File: src/rtl/uart_tx_param.sv
// -----------------------------------------------------------------------------
// uart_tx_param
//   Parametrised UART transmitter. Accepts one word per frame over a
//   valid/ready handshake and serialises it as START, DATA, optional PARITY
//   and STOP bits on a registered serial line O, which idles high.
//
// Parameters
//   DATA_WIDTH    payload bits per frame (5..9)
//   CLKS_PER_BIT  clock cycles each serial bit is held (>=1)
//   PARITY_MODE   0 = none, 1 = even, 2 = odd
//   STOP_BITS     1 or 2
//   LSB_FIRST     1 = data[0] first, 0 = data[DATA_WIDTH-1] first
//
// Ports
//   CLK    in   clock, all state on rising edge
//   RESET  in   synchronous reset, active-high
//   valid  in   producer has a word on data
//   data   in   word to transmit, sampled only on accept
//   ready  out  block can accept a word (high only in IDLE)
//   busy   out  frame in progress (= ~ready)
//   O      out  serial line, registered
// -----------------------------------------------------------------------------
module uart_tx_param #(
  parameter int DATA_WIDTH   = 8,
  parameter int CLKS_PER_BIT = 16,
  parameter int PARITY_MODE  = 0,
  parameter int STOP_BITS    = 1,
  parameter int LSB_FIRST    = 1
) (
  input  logic                  CLK,
  input  logic                  RESET,
  input  logic                  valid,
  input  logic [DATA_WIDTH-1:0] data,
  output logic                  ready,
  output logic                  busy,
  output logic                  O
);

  localparam int BIT_W  = $clog2(DATA_WIDTH + 1);
  localparam int BAUD_W = (CLKS_PER_BIT > 1) ? $clog2(CLKS_PER_BIT) : 1;

  localparam logic [BAUD_W-1:0] BAUD_LAST = BAUD_W'(CLKS_PER_BIT - 1);
  localparam logic [BAUD_W-1:0] BAUD_ONE  = BAUD_W'(1);
  localparam logic [BIT_W-1:0]  BIT_LAST  = BIT_W'(DATA_WIDTH - 1);
  localparam logic [BIT_W-1:0]  STOP_LAST = BIT_W'(STOP_BITS - 1);
  localparam logic [BIT_W-1:0]  BIT_ONE   = BIT_W'(1);
  localparam bit                HAS_PARITY = (PARITY_MODE != 0);

  localparam logic [2:0] S_IDLE   = 3'd0;
  localparam logic [2:0] S_START  = 3'd1;
  localparam logic [2:0] S_DATA   = 3'd2;
  localparam logic [2:0] S_PARITY = 3'd3;
  localparam logic [2:0] S_STOP   = 3'd4;

  logic [2:0]            state_q,  state_d;
  logic [DATA_WIDTH-1:0] shift_q,  shift_d;
  logic                  parity_q, parity_d;
  logic [BAUD_W-1:0]     baud_q,   baud_d;
  logic [BIT_W-1:0]      bit_q,    bit_d;
  logic                  o_q,      o_d;

  logic                  baud_last;
  logic [DATA_WIDTH-1:0] shift_next;

  // The bit on the wire is always taken from the "head" end of the shift
  // register; which end that is depends on the configured bit order.
  function automatic logic head_bit(input logic [DATA_WIDTH-1:0] v);
    return (LSB_FIRST != 0) ? v[0] : v[DATA_WIDTH-1];
  endfunction

  assign baud_last  = (baud_q == BAUD_LAST);
  assign shift_next = (LSB_FIRST != 0) ? (shift_q >> 1) : (shift_q << 1);

  // NOTE: every signal written here gets a default first, so no path leaves
  // it unassigned and no latch is inferred.
  always_comb begin
    state_d  = state_q;
    shift_d  = shift_q;
    parity_d = parity_q;
    baud_d   = baud_q;
    bit_d    = bit_q;
    o_d      = o_q;

    // Baud counter free-runs 0..CLKS_PER_BIT-1 whenever a frame is active.
    if (state_q != S_IDLE) begin
      baud_d = baud_last ? '0 : (baud_q + BAUD_ONE);
    end

    // o_d is the value O must show in the cycle after this edge, so each
    // transition loads the first value of the state being entered.
    case (state_q)
      S_IDLE: begin
        o_d    = 1'b1;
        baud_d = '0;
        bit_d  = '0;
        if (valid) begin
          shift_d  = data;
          parity_d = (PARITY_MODE == 2) ? ~(^data) : (^data);
          state_d  = S_START;
          o_d      = 1'b0;
        end
      end

      S_START: begin
        if (baud_last) begin
          bit_d   = '0;
          state_d = S_DATA;
          o_d     = head_bit(shift_q);
        end
      end

      S_DATA: begin
        if (baud_last) begin
          if (bit_q == BIT_LAST) begin
            bit_d = '0;
            if (HAS_PARITY) begin
              state_d = S_PARITY;
              o_d     = parity_q;
            end else begin
              state_d = S_STOP;
              o_d     = 1'b1;
            end
          end else begin
            bit_d   = bit_q + BIT_ONE;
            shift_d = shift_next;
            o_d     = head_bit(shift_next);
          end
        end
      end

      S_PARITY: begin
        if (baud_last) begin
          bit_d   = '0;
          state_d = S_STOP;
          o_d     = 1'b1;
        end
      end

      S_STOP: begin
        o_d = 1'b1;
        if (baud_last) begin
          // bit_q counts stop periods here.
          if (bit_q == STOP_LAST) begin
            bit_d   = '0;
            state_d = S_IDLE;
          end else begin
            bit_d = bit_q + BIT_ONE;
          end
        end
      end

      default: begin
        state_d = S_IDLE;
        o_d     = 1'b1;
        baud_d  = '0;
        bit_d   = '0;
      end
    endcase
  end

  // NOTE: state registers use non-blocking assignments so every flop samples
  // the pre-edge values computed above.
  always_ff @(posedge CLK) begin
    if (RESET) begin
      state_q  <= S_IDLE;
      shift_q  <= '0;
      parity_q <= 1'b0;
      baud_q   <= '0;
      bit_q    <= '0;
      o_q      <= 1'b1;
    end else begin
      state_q  <= state_d;
      shift_q  <= shift_d;
      parity_q <= parity_d;
      baud_q   <= baud_d;
      bit_q    <= bit_d;
      o_q      <= o_d;
    end
  end

  // Decoded from registered state only: no combinational valid->ready path.
  assign ready = (state_q == S_IDLE);
  assign busy  = ~ready;
  assign O     = o_q;

endmodule

File: config.mk
export PLATFORM = ihp-sg13g2
export DESIGN_NAME = uart_tx_param
export DESIGN_NICKNAME = d
export VERILOG_FILES = /design/src/rtl/uart_tx_param.sv
export SDC_FILE = /design/constraint.sdc
export NUM_CORES = 1
export LEC_CHECK = 0
export BUFFER_PORTS_ARGS = -buffer_cell sg13g2_buf_2
export CORE_MARGIN = 20
export CORE_UTILIZATION = 35
export CTS_CLUSTER_DIAMETER = 60
export DETAILED_ROUTE_END_ITERATION = 10
export SETUP_SLACK_MARGIN = 0.05
export SYNTH_ARGS = -nofsm -noshare
export SYNTH_HDL_FRONTEND = slang
export SYNTH_SLANG_ARGS = --single-unit
File: constraint.sdc
create_clock -name CLK -period 1.6 [get_ports CLK]
set_clock_uncertainty 0.15 [all_clocks]
set_input_delay 0.32 -clock CLK [delete_from_list [all_inputs] [get_ports CLK]]
set_output_delay 0.32 -clock CLK [all_outputs]
set_load 0.05 [all_outputs]
==> results.sh, run 1 <==
export IMPL_grt_setup_unrepaired="no"
export IMPL_maxSlewHeadroom=0.9160
export IMPL_power_total_w=0.001038
export IMPL_ys_seq_elements=20
export IMPL_cts_resized=0
export IMPL_finalMaxSlewViolations=0
export IMPL_yosysSeqAreaShare=0.4932
export IMPL_hold_class="input port to register"
export IMPL_drc=0
export IMPL_gr_total_overflow=0
export IMPL_ant_nets=0
export IMPL_clockBufferDepth=2
export IMPL_yosysWarnings=1
export IMPL_clk_pin_slew_ns=0.04
export IMPL_floorplan_initialDensity=0.3694
export IMPL_hold_buffers=0
export IMPL_ioPinCount=14
export IMPL_ys_types=26
export IMPL_drv_cap=0
export IMPL_portBuffers=13
export IMPL_vias=924
export IMPL_multi_input_area_um2=894.5
export IMPL_min_period_ns=1.317
export IMPL_via_per_inst=5.704
export IMPL_n_antenna_cell=0
export IMPL_worstMarginPinSlew_ns=0.2105
export IMPL_vdd_ir_drop_max_v=0.002338
export IMPL_cts_root_buf="buf_4"
export IMPL_syn_inst=125
export IMPL_cts_sinks=20
export IMPL_fin_util=0.4302
export IMPL_metal3_wirelength_um=1421
export IMPL_worstPathMaxFanout=7
export IMPL_start_kind="register"
export IMPL_p_comb_frac=0.092
export IMPL_wl_metal4_um=43
export IMPL_routed_wl_um=3383
export IMPL_crit_required_ns=1.52
export IMPL_outcome="finished, final reports clean"
export IMPL_drtPass1Iterations=4
export IMPL_clock_fmax_mhz=759.1
export IMPL_powerDensity_mw_per_mm2=448.6
export IMPL_dr_first_iter_drc_count=38
export IMPL_dp_hpwl_um=2638
export IMPL_synth_area_mm2=0.001987
export IMPL_numCtsBuffers=5
export IMPL_post_route_period_util=0.8233
export IMPL_grt_total_usage=0.03724
export IMPL_rows=19
export IMPL_seqPwrFrac=0.690
export IMPL_drive_above_1_share=0.1358
export IMPL_p_switching_w=0.0001822
export IMPL_area_growth_synth_to_final_pct=16.44
export IMPL_cts_tree="built"
export IMPL_cts_max_level=2
export IMPL_p_clk_frac=0.217
export IMPL_fanout_violations=0
export IMPL_grt_max_degree=9
export IMPL_antenna_found_initial=0
export IMPL_wl_metal2_um=1918
export IMPL_fillers=342
export IMPL_dieArea_mm2=0.01330
export IMPL_drt_wirelength_per_cell_um=20.88
export IMPL_clk_latency_ns=0.19
export IMPL_p_int_w=0.0008554
export IMPL_fin_setup_tns_ns=0
export IMPL_post_cts_setup_buffer_count=0
export IMPL_end_kind="register"
export IMPL_hold_viol_final=0
export IMPL_syn_avg_cell_area_um2=15.89
export IMPL_seqCellArea_um2=979.8
export IMPL_worstSetupPathType="register to register"
export IMPL_leakagePower_nw=198.6
export IMPL_swShare=0.1756
export IMPL_final_nets=175
export IMPL_n_tap_cell=0
export IMPL_die_x_um=115.3
export IMPL_arrival_ns=1.24
export IMPL_grt_pass1_vias=981
export IMPL_grt_pass1_wl_um=5702
export IMPL_core_area_mm2=0.005378
export IMPL_routabilityCongestion=0.4869
export IMPL_final_setup_viol_count=0
export IMPL_fp_dieH_um=115.3
-- final cells by class --
class / count / share of cell area
tie: 20 / 0.06275
timing repair buffer: 18 / 0.06745
sequential: 20 / 0.4235
inverter: 12 / 0.02824
clock buffer: 5 / 0.03137
multi-input combinational: 87 / 0.3867
-- power by group through the flow --
stage | clock network [W] | registers [W] | logic, W
floorplan | 0 | 0.000726 | 0.0000612
global placement | 0 | 0.000724 | 0.0000940
detailed placement | 0 | 0.000725 | 0.0000956
CTS | 0.000235 | 0.000717 | 0.0000960
global route | 0.000252 | 0.000718 | 0.000108
finish | 0.000226 | 0.000717 | 0.0000956
-- cell families after synthesis --
group,count (synthesis),share of synthesized area
xor+xnor,6,0.04384
simple gates,47,0.2146
other cells,1,0.003653
flops,20,0.4932
compound gates,34,0.1881
buf+inv,17,0.05662
-- Yosys cell counts --
library cell,count,area share
a21o_1,2,0.013
a21oi_1,8,0.037
a21oi_2,1,0.0073
a221oi_1,9,0.066
a22oi_1,2,0.011
and2_1,3,0.014
and4_1,1,0.0073
buf_1,2,0.0073
buf_2,2,0.0091
buf_4,1,0.0073
dfrbpq_1,20,0.49
inv_1,12,0.033
nand2_1,7,0.026
nand3_1,6,0.027
nand4_1,1,0.0055
nor2_1,10,0.037
nor2b_1,5,0.023
nor3_1,6,0.027
nor4_1,2,0.011
nor4_2,1,0.011
o21ai_1,12,0.055
or2_1,3,0.014
or3_1,2,0.013
tiehi,1,0.0037
xnor2_1,2,0.015
xor2_1,4,0.029
-- per-layer routing --
| metal | GRT usage | vias to the layer above | part of all wire |
|---|---|---|---|
| Metal5 | 0 | - | 0 |
| Metal4 | 0 | 0 | 0.013 |
| Metal3 | 0.05564 | 7 | 0.42 |
| Metal2 | 0.09894 | 406 | 0.57 |
| Metal1 | - | 511 | - |
-- state kept, by name, indices dropped and copies added, names as in the netlist --
name	flops
O	1
baud_q	4
bit_q	4
shift_q	8
state_q	3
-- critical path, cell delays in order (launching register included) --
cell	delay [ns]
dfrbpq_1	0.24
nand4_1	0.18
buf_1	0.17
buf_1	0.15
a22oi_1	0.13
nor3_1	0.08
a21o_1	0.12
-- cell usage in the layout, fill, tap and decap left out, drive strengths merged --
master | synthesis | final
or2 | 3 | 3
a221oi | 9 | 9
nor2 | 10 | 10
xnor2 | 2 | 2
or3 | 2 | 2
nor3 | 6 | 6
and4 | 1 | 1
o21ai | 12 | 12
nor4 | 3 | 3
xor2 | 4 | 4
tiehi | 1 | 20
a21oi | 9 | 9
and2 | 3 | 3
a22oi | 2 | 2
nand2 | 7 | 7
buf | 5 | 23
nand4 | 1 | 1
a21o | 2 | 2
nand3 | 6 | 6
inv | 12 | 12
dfrbpq | 20 | 20
nor2b | 5 | 5
-- path summary, 6_finish.rpt --
kind | startpoint | endpoint | slack (ns) | depth (start not counted)
worst min register to register | shift_q[0] | shift_q[0] | 0.15 | 2
worst max-delay path | baud_q[0] | bit_q[3] | 0.28 | 6
worst max register to register | baud_q[0] | bit_q[3] | 0.28 | 6
worst min-delay path | RESET | shift_q[7] | 0.13 | 2
-- per-stage QoR --
| step | worst slack (ns) | hold WS [ns] | cells | area [µm²] |
|---|---|---|---|---|
| floorplan | 0.2645 | 0.1268 | 144 | 2132 |
| global placement | 0.3560 | 0.1423 | 157 | 2241 |
| detailed placement | 0.3138 | 0.1430 | 157 | 2241 |
| CTS | 0.2788 | 0.1256 | 162 | 2313 |
| global route | 0.2039 | 0.1260 | 162 | 2313 |
| finish | 0.2827 | 0.1313 | 162 | 2313 |
No activity file was read; power rests on OpenSTA's default activity.
==> inputs of run 2 (changes only) <==
- ABC_AREA: not set -> 1
- CORE_ASPECT_RATIO: not set -> 1.5
- clock period: 1.6 -> 1.35 ns (I/O delays scaled with it)
==> run 2 against run 1 <==
  * Sequential share of layout area down 4.5 points
  * Utilization down 0.27 points
  * Count of clock-buffer cells in the layout unchanged
  * Global-route usage up 0.060 points
  * Critical path depth down 2
  * Via count up 7.9%
  * Synthesized cell count up 21%
  * Non-clock buffer count up 6
  * Flip-flop and latch count unchanged
  * First-iteration DRC count up 58%
  * Total power up 120%
  * Combinational power rose to 9.5 times the previous value
==> results.sh, run 2 <==
export IMPL_fin_util=0.4275
export IMPL_leakagePower_nw=224.0
export IMPL_min_period_ns=1.248
export IMPL_start_kind="register"
export IMPL_yosysWarnings=1
export IMPL_critical_path_top_delay_family="buffers and inverters"
export IMPL_n_antenna_cell=0
export IMPL_dr_first_iter_drc_count=60
export IMPL_swShare=0.3393
export IMPL_synth_top_area_share=0.4437
export IMPL_syn_avg_cell_area_um2=14.62
export IMPL_clock_fmax_mhz=801.1
export IMPL_grt_pass1_wl_um=5896
export IMPL_grt_setup_unrepaired="yes"
export IMPL_maxSlewHeadroom=0.9094
export IMPL_grt_total_usage=0.03785
export IMPL_cts_root_buf="buf_4"
export IMPL_dp_hpwl_um=2807
export IMPL_worst_path_stages=4
export IMPL_clk_latency_ns=0.19
export IMPL_cts_sinks=20
export IMPL_end_kind="output port"
export IMPL_synth_area_mm2=0.002208
export IMPL_post_route_period_util=0.9247
export IMPL_outcome="finished, final reports clean"
export IMPL_crit_start="state_q[1]"
export IMPL_rows=25
export IMPL_hold_ws_ns=0.1465
export IMPL_routed_wl_um=3558
export IMPL_drt_wirelength_per_cell_um=18.15
export IMPL_dieArea_mm2=0.01439
export IMPL_powerDensity_mw_per_mm2=876.2
export IMPL_n_tap_cell=0
export IMPL_floorplan_initialDensity=0.3633
export IMPL_rr_worst_depth=9
export IMPL_p_switching_w=0.0007724
export IMPL_synth_xor_area_frac=0
export IMPL_r2r_start="state_q[2]"
export IMPL_seqPwrFrac=0.487
export IMPL_synth_commonest_cells="21 x nand2_1, 20 x dfrbpq_1, 18 x nor2b_1"
export IMPL_top_register="shift_q"
export IMPL_mostFrequentLayoutCells="20 x tiehi, 20 x nand2_1, 18 x dfrbpq_1, 18 x nor2b_1, 14 x a21oi_1"
export IMPL_numCtsBuffers=5
export IMPL_r2r_end="shift_q[6]"
export IMPL_core_area_mm2=0.006078
export IMPL_via_per_inst=5.087
export IMPL_hold_class="input port to register"
export IMPL_cts_max_level=2
export IMPL_reg_top3="shift_q: 8 flops, baud_q: 4 flops, bit_q: 4 flops"
export IMPL_vias=997
export IMPL_drv_cap=0
export IMPL_arrival_ns=0.83
export IMPL_worstSetupPathType="register to output port"
export IMPL_p_comb_frac=0.397
export IMPL_antenna_found_initial=0
export IMPL_cts_tree="built"
export IMPL_worstPathCellList="nor2_2 > nand2_2 > inv_1 > buf_4"
export IMPL_setup_reg_to_reg_worst_slack_ns=0.14
export IMPL_p_int_w=0.001504
export IMPL_p_clk_frac=0.116
export IMPL_yosysSeqAreaShare=0.4437
export IMPL_final_setup_viol_count=0
export IMPL_synth_mux_area_frac=0
export IMPL_cpPeakStageDelay_ns=0.22
export IMPL_stdcell_area_mm2=0.002598
export IMPL_grt_pass1_vias=1000
export IMPL_hold_viol_final=0
export IMPL_gr_total_overflow=0
export IMPL_largest_reg_flops=8
export IMPL_fin_setup_tns_ns=0
export IMPL_cpMaxStageDelayCell="dfrbpq_2"
export IMPL_worstPathMaxFanout=5
export IMPL_yosysMostFrequentCell="nand2_1"
export IMPL_synth_top_cells_by_area="dfrbpq_1 44%, nor2b_1 7.4%, nor3_2 7.4%"
export IMPL_crit_required_ns=0.93
export IMPL_synth_comb_area_leader="simple AND/OR/NAND/NOR gates"
export IMPL_cp_endpoint="ready"
export IMPL_fanout_violations=0
export IMPL_final_nets=209
export IMPL_ys_types=24
export IMPL_portBuffers=13
export IMPL_drtPass1Iterations=4
export IMPL_fp_dieH_um=137.3
export IMPL_placed_area_mm2=0.002477
export IMPL_grt_max_degree=9
export IMPL_clk_pin_slew_ns=0.04
export IMPL_drc=0
export IMPL_routabilityCongestion=0.5008
export IMPL_layout_cells_non_filler=196
export IMPL_area_growth_synth_to_final_pct=17.67
export IMPL_finalMaxSlewViolations=0
export IMPL_placed_cells=186
export IMPL_ys_seq_elements=20
export IMPL_vdd_ir_drop_max_v=0.009991
export IMPL_ioPinCount=14
export IMPL_drive_above_1_share=0.2653
export IMPL_synth_top_area_cell="dfrbpq_1"
export IMPL_worstMarginPinSlew_ns=0.2273
export IMPL_clockBufferDepth=2
export IMPL_synth_flop_cell="dfrbpq_1"
export IMPL_path_buf_inv=2
export IMPL_die_x_um=104.9
export IMPL_yosys_area_share_simple=0.4092
export IMPL_syn_inst=151
export IMPL_synth_compound_area_frac=0.08708
export IMPL_ant_nets=0
-- run 2: cell count changes after synthesis, sizes merged, moves of 3 or more --
| cell | delta |
|---|---|
| a21oi | +5 |
| nand4 | +3 |
| xor2 | -4 |
| nand2 | +17 |
| nor2b | +13 |
| or2 | -3 |
| nor4 | -3 |
| a221oi | -9 |
| nor3 | +7 |
| o21ai | -6 |
| nor2 | +16 |
-- run 2: power groups by stage --
stage	combinational, W	sequential [W]	clock, W
after CTS	0.000903	0.00111	0.000280
after floorplan	0.000688	0.00110	0
after detailed placement	0.000879	0.00112	0
after global routing	0.00100	0.00112	0.000307
after global placement	0.000872	0.00111	0
final	0.000904	0.00111	0.000264
-- run 2: what timing repair did --
item                       in CTS  in global routing
pin swaps                       1                  3
hold buffers                    0                  0
gates resized for setup         1                  3
gates cloned                    0                  0
setup endpoints to repair       1                 16
setup buffers                   2                  3
-- run 2: final cells by class --
class                      count  area [µm²]
clock buffer                   5       72.58
fill                         400        3480
inverter                      12       85.28
multi-input combinational    115        1100
sequential                    20       983.4
tie                           20       145.2
timing repair buffer          24       212.3
-- run 2: logic make-up (layout without fill, tap and decap cells) --
logic type | Yosys count | in the layout
AND/OR/NAND/NOR | 94 | 94
flip-flops | 20 | 20
AO/OA/AOI/OAI | 21 | 21
buffers and inverters | 15 | 41
other | 1 | 20
-- run 2: worst min-delay path by stage --
stage	start	to	slack (ns)	cells past startpoint
finish	RESET	shift_q[2]	0.15	2
global placement	baud_q[0]	baud_q[0]	0.14	1
detailed placement	baud_q[0]	baud_q[0]	0.13	1
floorplan	baud_q[0]	baud_q[0]	0.11	1
CTS	RESET	shift_q[2]	0.14	2
global route	RESET	shift_q[2]	0.14	2
-- run 2: per-stage QoR --
step	setup WS (ns)	power (W)
finish	0.1017	0.002277
global route	0.02249	0.002432
CTS	0.05182	0.002289
detailed placement	0.1001	0.001994
global placement	0.09449	0.001986
floorplan	0.07130	0.001790
-- run 2: per-layer routing --
layer,track usage,vias to the layer above,wire (µm)
Metal3,0.05629,18,1404
Metal5,0,-,0
Metal4,0,0,97
Metal2,0.1002,400,2056
Metal1,-,579,-
==> inputs of run 3 (changes only) <==
- RECOVER_POWER: not set -> 50
- clock period: 1.35 -> 1.5 ns (I/O delays scaled with it)
==> run 3 against run 2 <==
  * Flip-flop and latch count is the same
  * Clock power shrank 11%
  * Worst setup slack gained 0.057 ns
  * Sequential power shrank 11%
  * Count of clock-buffer cells in the layout is the same
  * Global-route usage shrank 0.12 points
  * Combinational power shrank 15%
  * Total power shrank 12%
  * Register-to-register slack gained 0.02 ns
  * Utilization shrank 1.3 points
  * Wire length shrank 1.9%
  * Largest power group unchanged
  * Highest routed layer unchanged
==> results.sh, run 3 (synthesis gave the netlist of run 2 again) <==
export IMPL_dp_hpwl_um=2826
export IMPL_drive_above_1_share=0.2381
export IMPL_numCtsBuffers=5
export IMPL_n_tap_cell=0
export IMPL_p_switching_w=0.0006854
export IMPL_cts_max_level=2
export IMPL_p_clk_frac=0.118
export IMPL_start_kind="register"
export IMPL_area_growth_synth_to_final_pct=13.97
export IMPL_cpMaxStageDelayCell="dfrbpq_1"
export IMPL_vdd_ir_drop_max_v=0.005035
export IMPL_post_cts_setup_buffer_count=0
export IMPL_gr_max_usage_layer="Metal2"
export IMPL_worstMarginPinSlew_ns=0.2866
export IMPL_dr_first_iter_drc_count=65
export IMPL_cts_resized=0
export IMPL_worstPathCellList="nor2_2 > nand2_2 > inv_1 > buf_2"
export IMPL_drt_wirelength_per_cell_um=18.47
export IMPL_crit_required_ns=1.05
export IMPL_floorplan_initialDensity=0.3633
export IMPL_grt_total_usage=0.03669
export IMPL_worstPathMaxFanout=6
export IMPL_cpPeakStageDelay_ns=0.23
export IMPL_outcome="finished, final reports clean"
export IMPL_p_comb_frac=0.386
export IMPL_min_path_cells=1
export IMPL_hold_buffers=0
export IMPL_cts_sinks=20
export IMPL_largest_reg_flops=8
export IMPL_ant_nets=0
export IMPL_clk_pin_slew_ns=0.04
export IMPL_fin_setup_tns_ns=0
export IMPL_metal3_usage=0.05629
export IMPL_fin_util=0.4140
export IMPL_r2r_end="state_q[1]"
export IMPL_fanout_violations=0
export IMPL_grt_use_metal2=0.09487
export IMPL_reg_top3="shift_q: 8 flops, baud_q: 4 flops, bit_q: 4 flops"
export IMPL_vias=1024
export IMPL_grt_pass1_vias=992
export IMPL_cp_endpoint="ready"
export IMPL_powerDensity_mw_per_mm2=792.3
export IMPL_arrival_ns=0.89
export IMPL_die_x_um=104.9
export IMPL_gr_total_overflow=0
export IMPL_fp_dieH_um=137.3
export IMPL_crit_start="state_q[1]"
export IMPL_antenna_found_initial=0
export IMPL_mostFrequentLayoutCells="21 x nand2_1, 20 x dfrbpq_1, 20 x tiehi"
export IMPL_hold_class="register to register"
export IMPL_maxSlewHeadroom=0.8857
export IMPL_top_register="shift_q"
export IMPL_hold_ws_ns=0.1442
export IMPL_final_setup_viol_count=0
export IMPL_grt_pass1_wl_um=5608
export IMPL_rr_worst_depth=7
export IMPL_leakagePower_nw=226.9
export IMPL_finalMaxSlewViolations=0
export IMPL_swShare=0.3438
export IMPL_clockBufferDepth=2
export IMPL_cts_root_buf="buf_4"
export IMPL_core_area_mm2=0.006078
export IMPL_rows=25
export IMPL_routabilityCongestion=0.4881
export IMPL_min_period_ns=1.341
export IMPL_post_route_period_util=0.8940
export IMPL_drc=0
export IMPL_setup_reg_to_reg_worst_slack_ns=0.16
export IMPL_p_int_w=0.001308
export IMPL_grt_max_degree=9
export IMPL_clk_latency_ns=0.18
export IMPL_ioPinCount=14
export IMPL_final_nets=202
export IMPL_via_per_inst=5.418
export IMPL_seqPwrFrac=0.496
export IMPL_final_common_cell="nand2_1"
export IMPL_n_antenna_cell=0
export IMPL_cts_tree="built"
export IMPL_grt_setup_unrepaired="no"
export IMPL_portBuffers=13
export IMPL_routed_wl_um=3491
export IMPL_drv_cap=0
export IMPL_dieArea_mm2=0.01439
export IMPL_end_kind="output port"
export IMPL_worstSetupPathType="register to output port"
export IMPL_clock_fmax_mhz=745.7
export IMPL_drtPass1Iterations=4
export IMPL_hold_viol_final=0
export IMPL_r2r_start="bit_q[0]"
export IMPL_metal4_usage=0
==> run 3: changes by cell type in the layout (fill, tap and decap cells not counted), sizes merged <==
cell  previous run  this run
buf             29        22
==> run 3: critical path, delay by kind of cell (launching register included) <==
kind / cells / cell delay, ns
and+or+nand+nor: 2 / 0.22
DFF: 1 / 0.23
buffers and inverters: 2 / 0.25
==> run 3: how the worst min path moves through the flow <==
stage | slack, ns | to | from
global route | 0.16 | bit_q[3] | RESET
floorplan | 0.11 | baud_q[0] | baud_q[0]
detailed placement | 0.14 | baud_q[0] | baud_q[0]
global placement | 0.14 | baud_q[0] | baud_q[0]
finish | 0.14 | baud_q[0] | baud_q[0]
CTS | 0.14 | bit_q[3] | RESET
==> run 3: power groups by stage <==
stage | Sequential [W] | Clock (W) | Combinational (W)
final | 0.000989 | 0.000236 | 0.000769
after global routing | 0.00100 | 0.000269 | 0.000856
after CTS | 0.000992 | 0.000251 | 0.000781
after detailed placement | 0.00100 | 0 | 0.000779
after global placement | 0.000998 | 0 | 0.000771
after floorplan | 0.000993 | 0 | 0.000619
==> run 3: layer usage <==
| layer | wire, µm | vias up |
|---|---|---|
| Metal4 | 112 | 0 |
| Metal3 | 1455 | 29 |
| Metal2 | 1923 | 424 |
| Metal1 | - | 571 |
| Metal5 | 0 | - |
==> run 3: final cells by class <==
class                           count  area (µm²)
Clock buffer                        5       72.58
Fill cell                         410        3562
Inverter                           12       85.28
Multi-Input combinational cell    115        1089
Sequential cell                    20       979.8
Tie cell                           20       145.2
Timing Repair Buffer               17       145.2
==> run 3: metrics by stage <==
stage	setup slack [ns]	area (µm²)	power, W	cells
6_report	0.1590	2517	0.001994	189
5_1_grt	0.03000	2517	0.002128	189
4_1_cts	0.1299	2527	0.002024	189
3_5_place_dp	0.1971	2455	0.001779	184
3_3_place_gp	0.1848	2455	0.001770	184
2_1_floorplan	0.2213	2346	0.001611	170
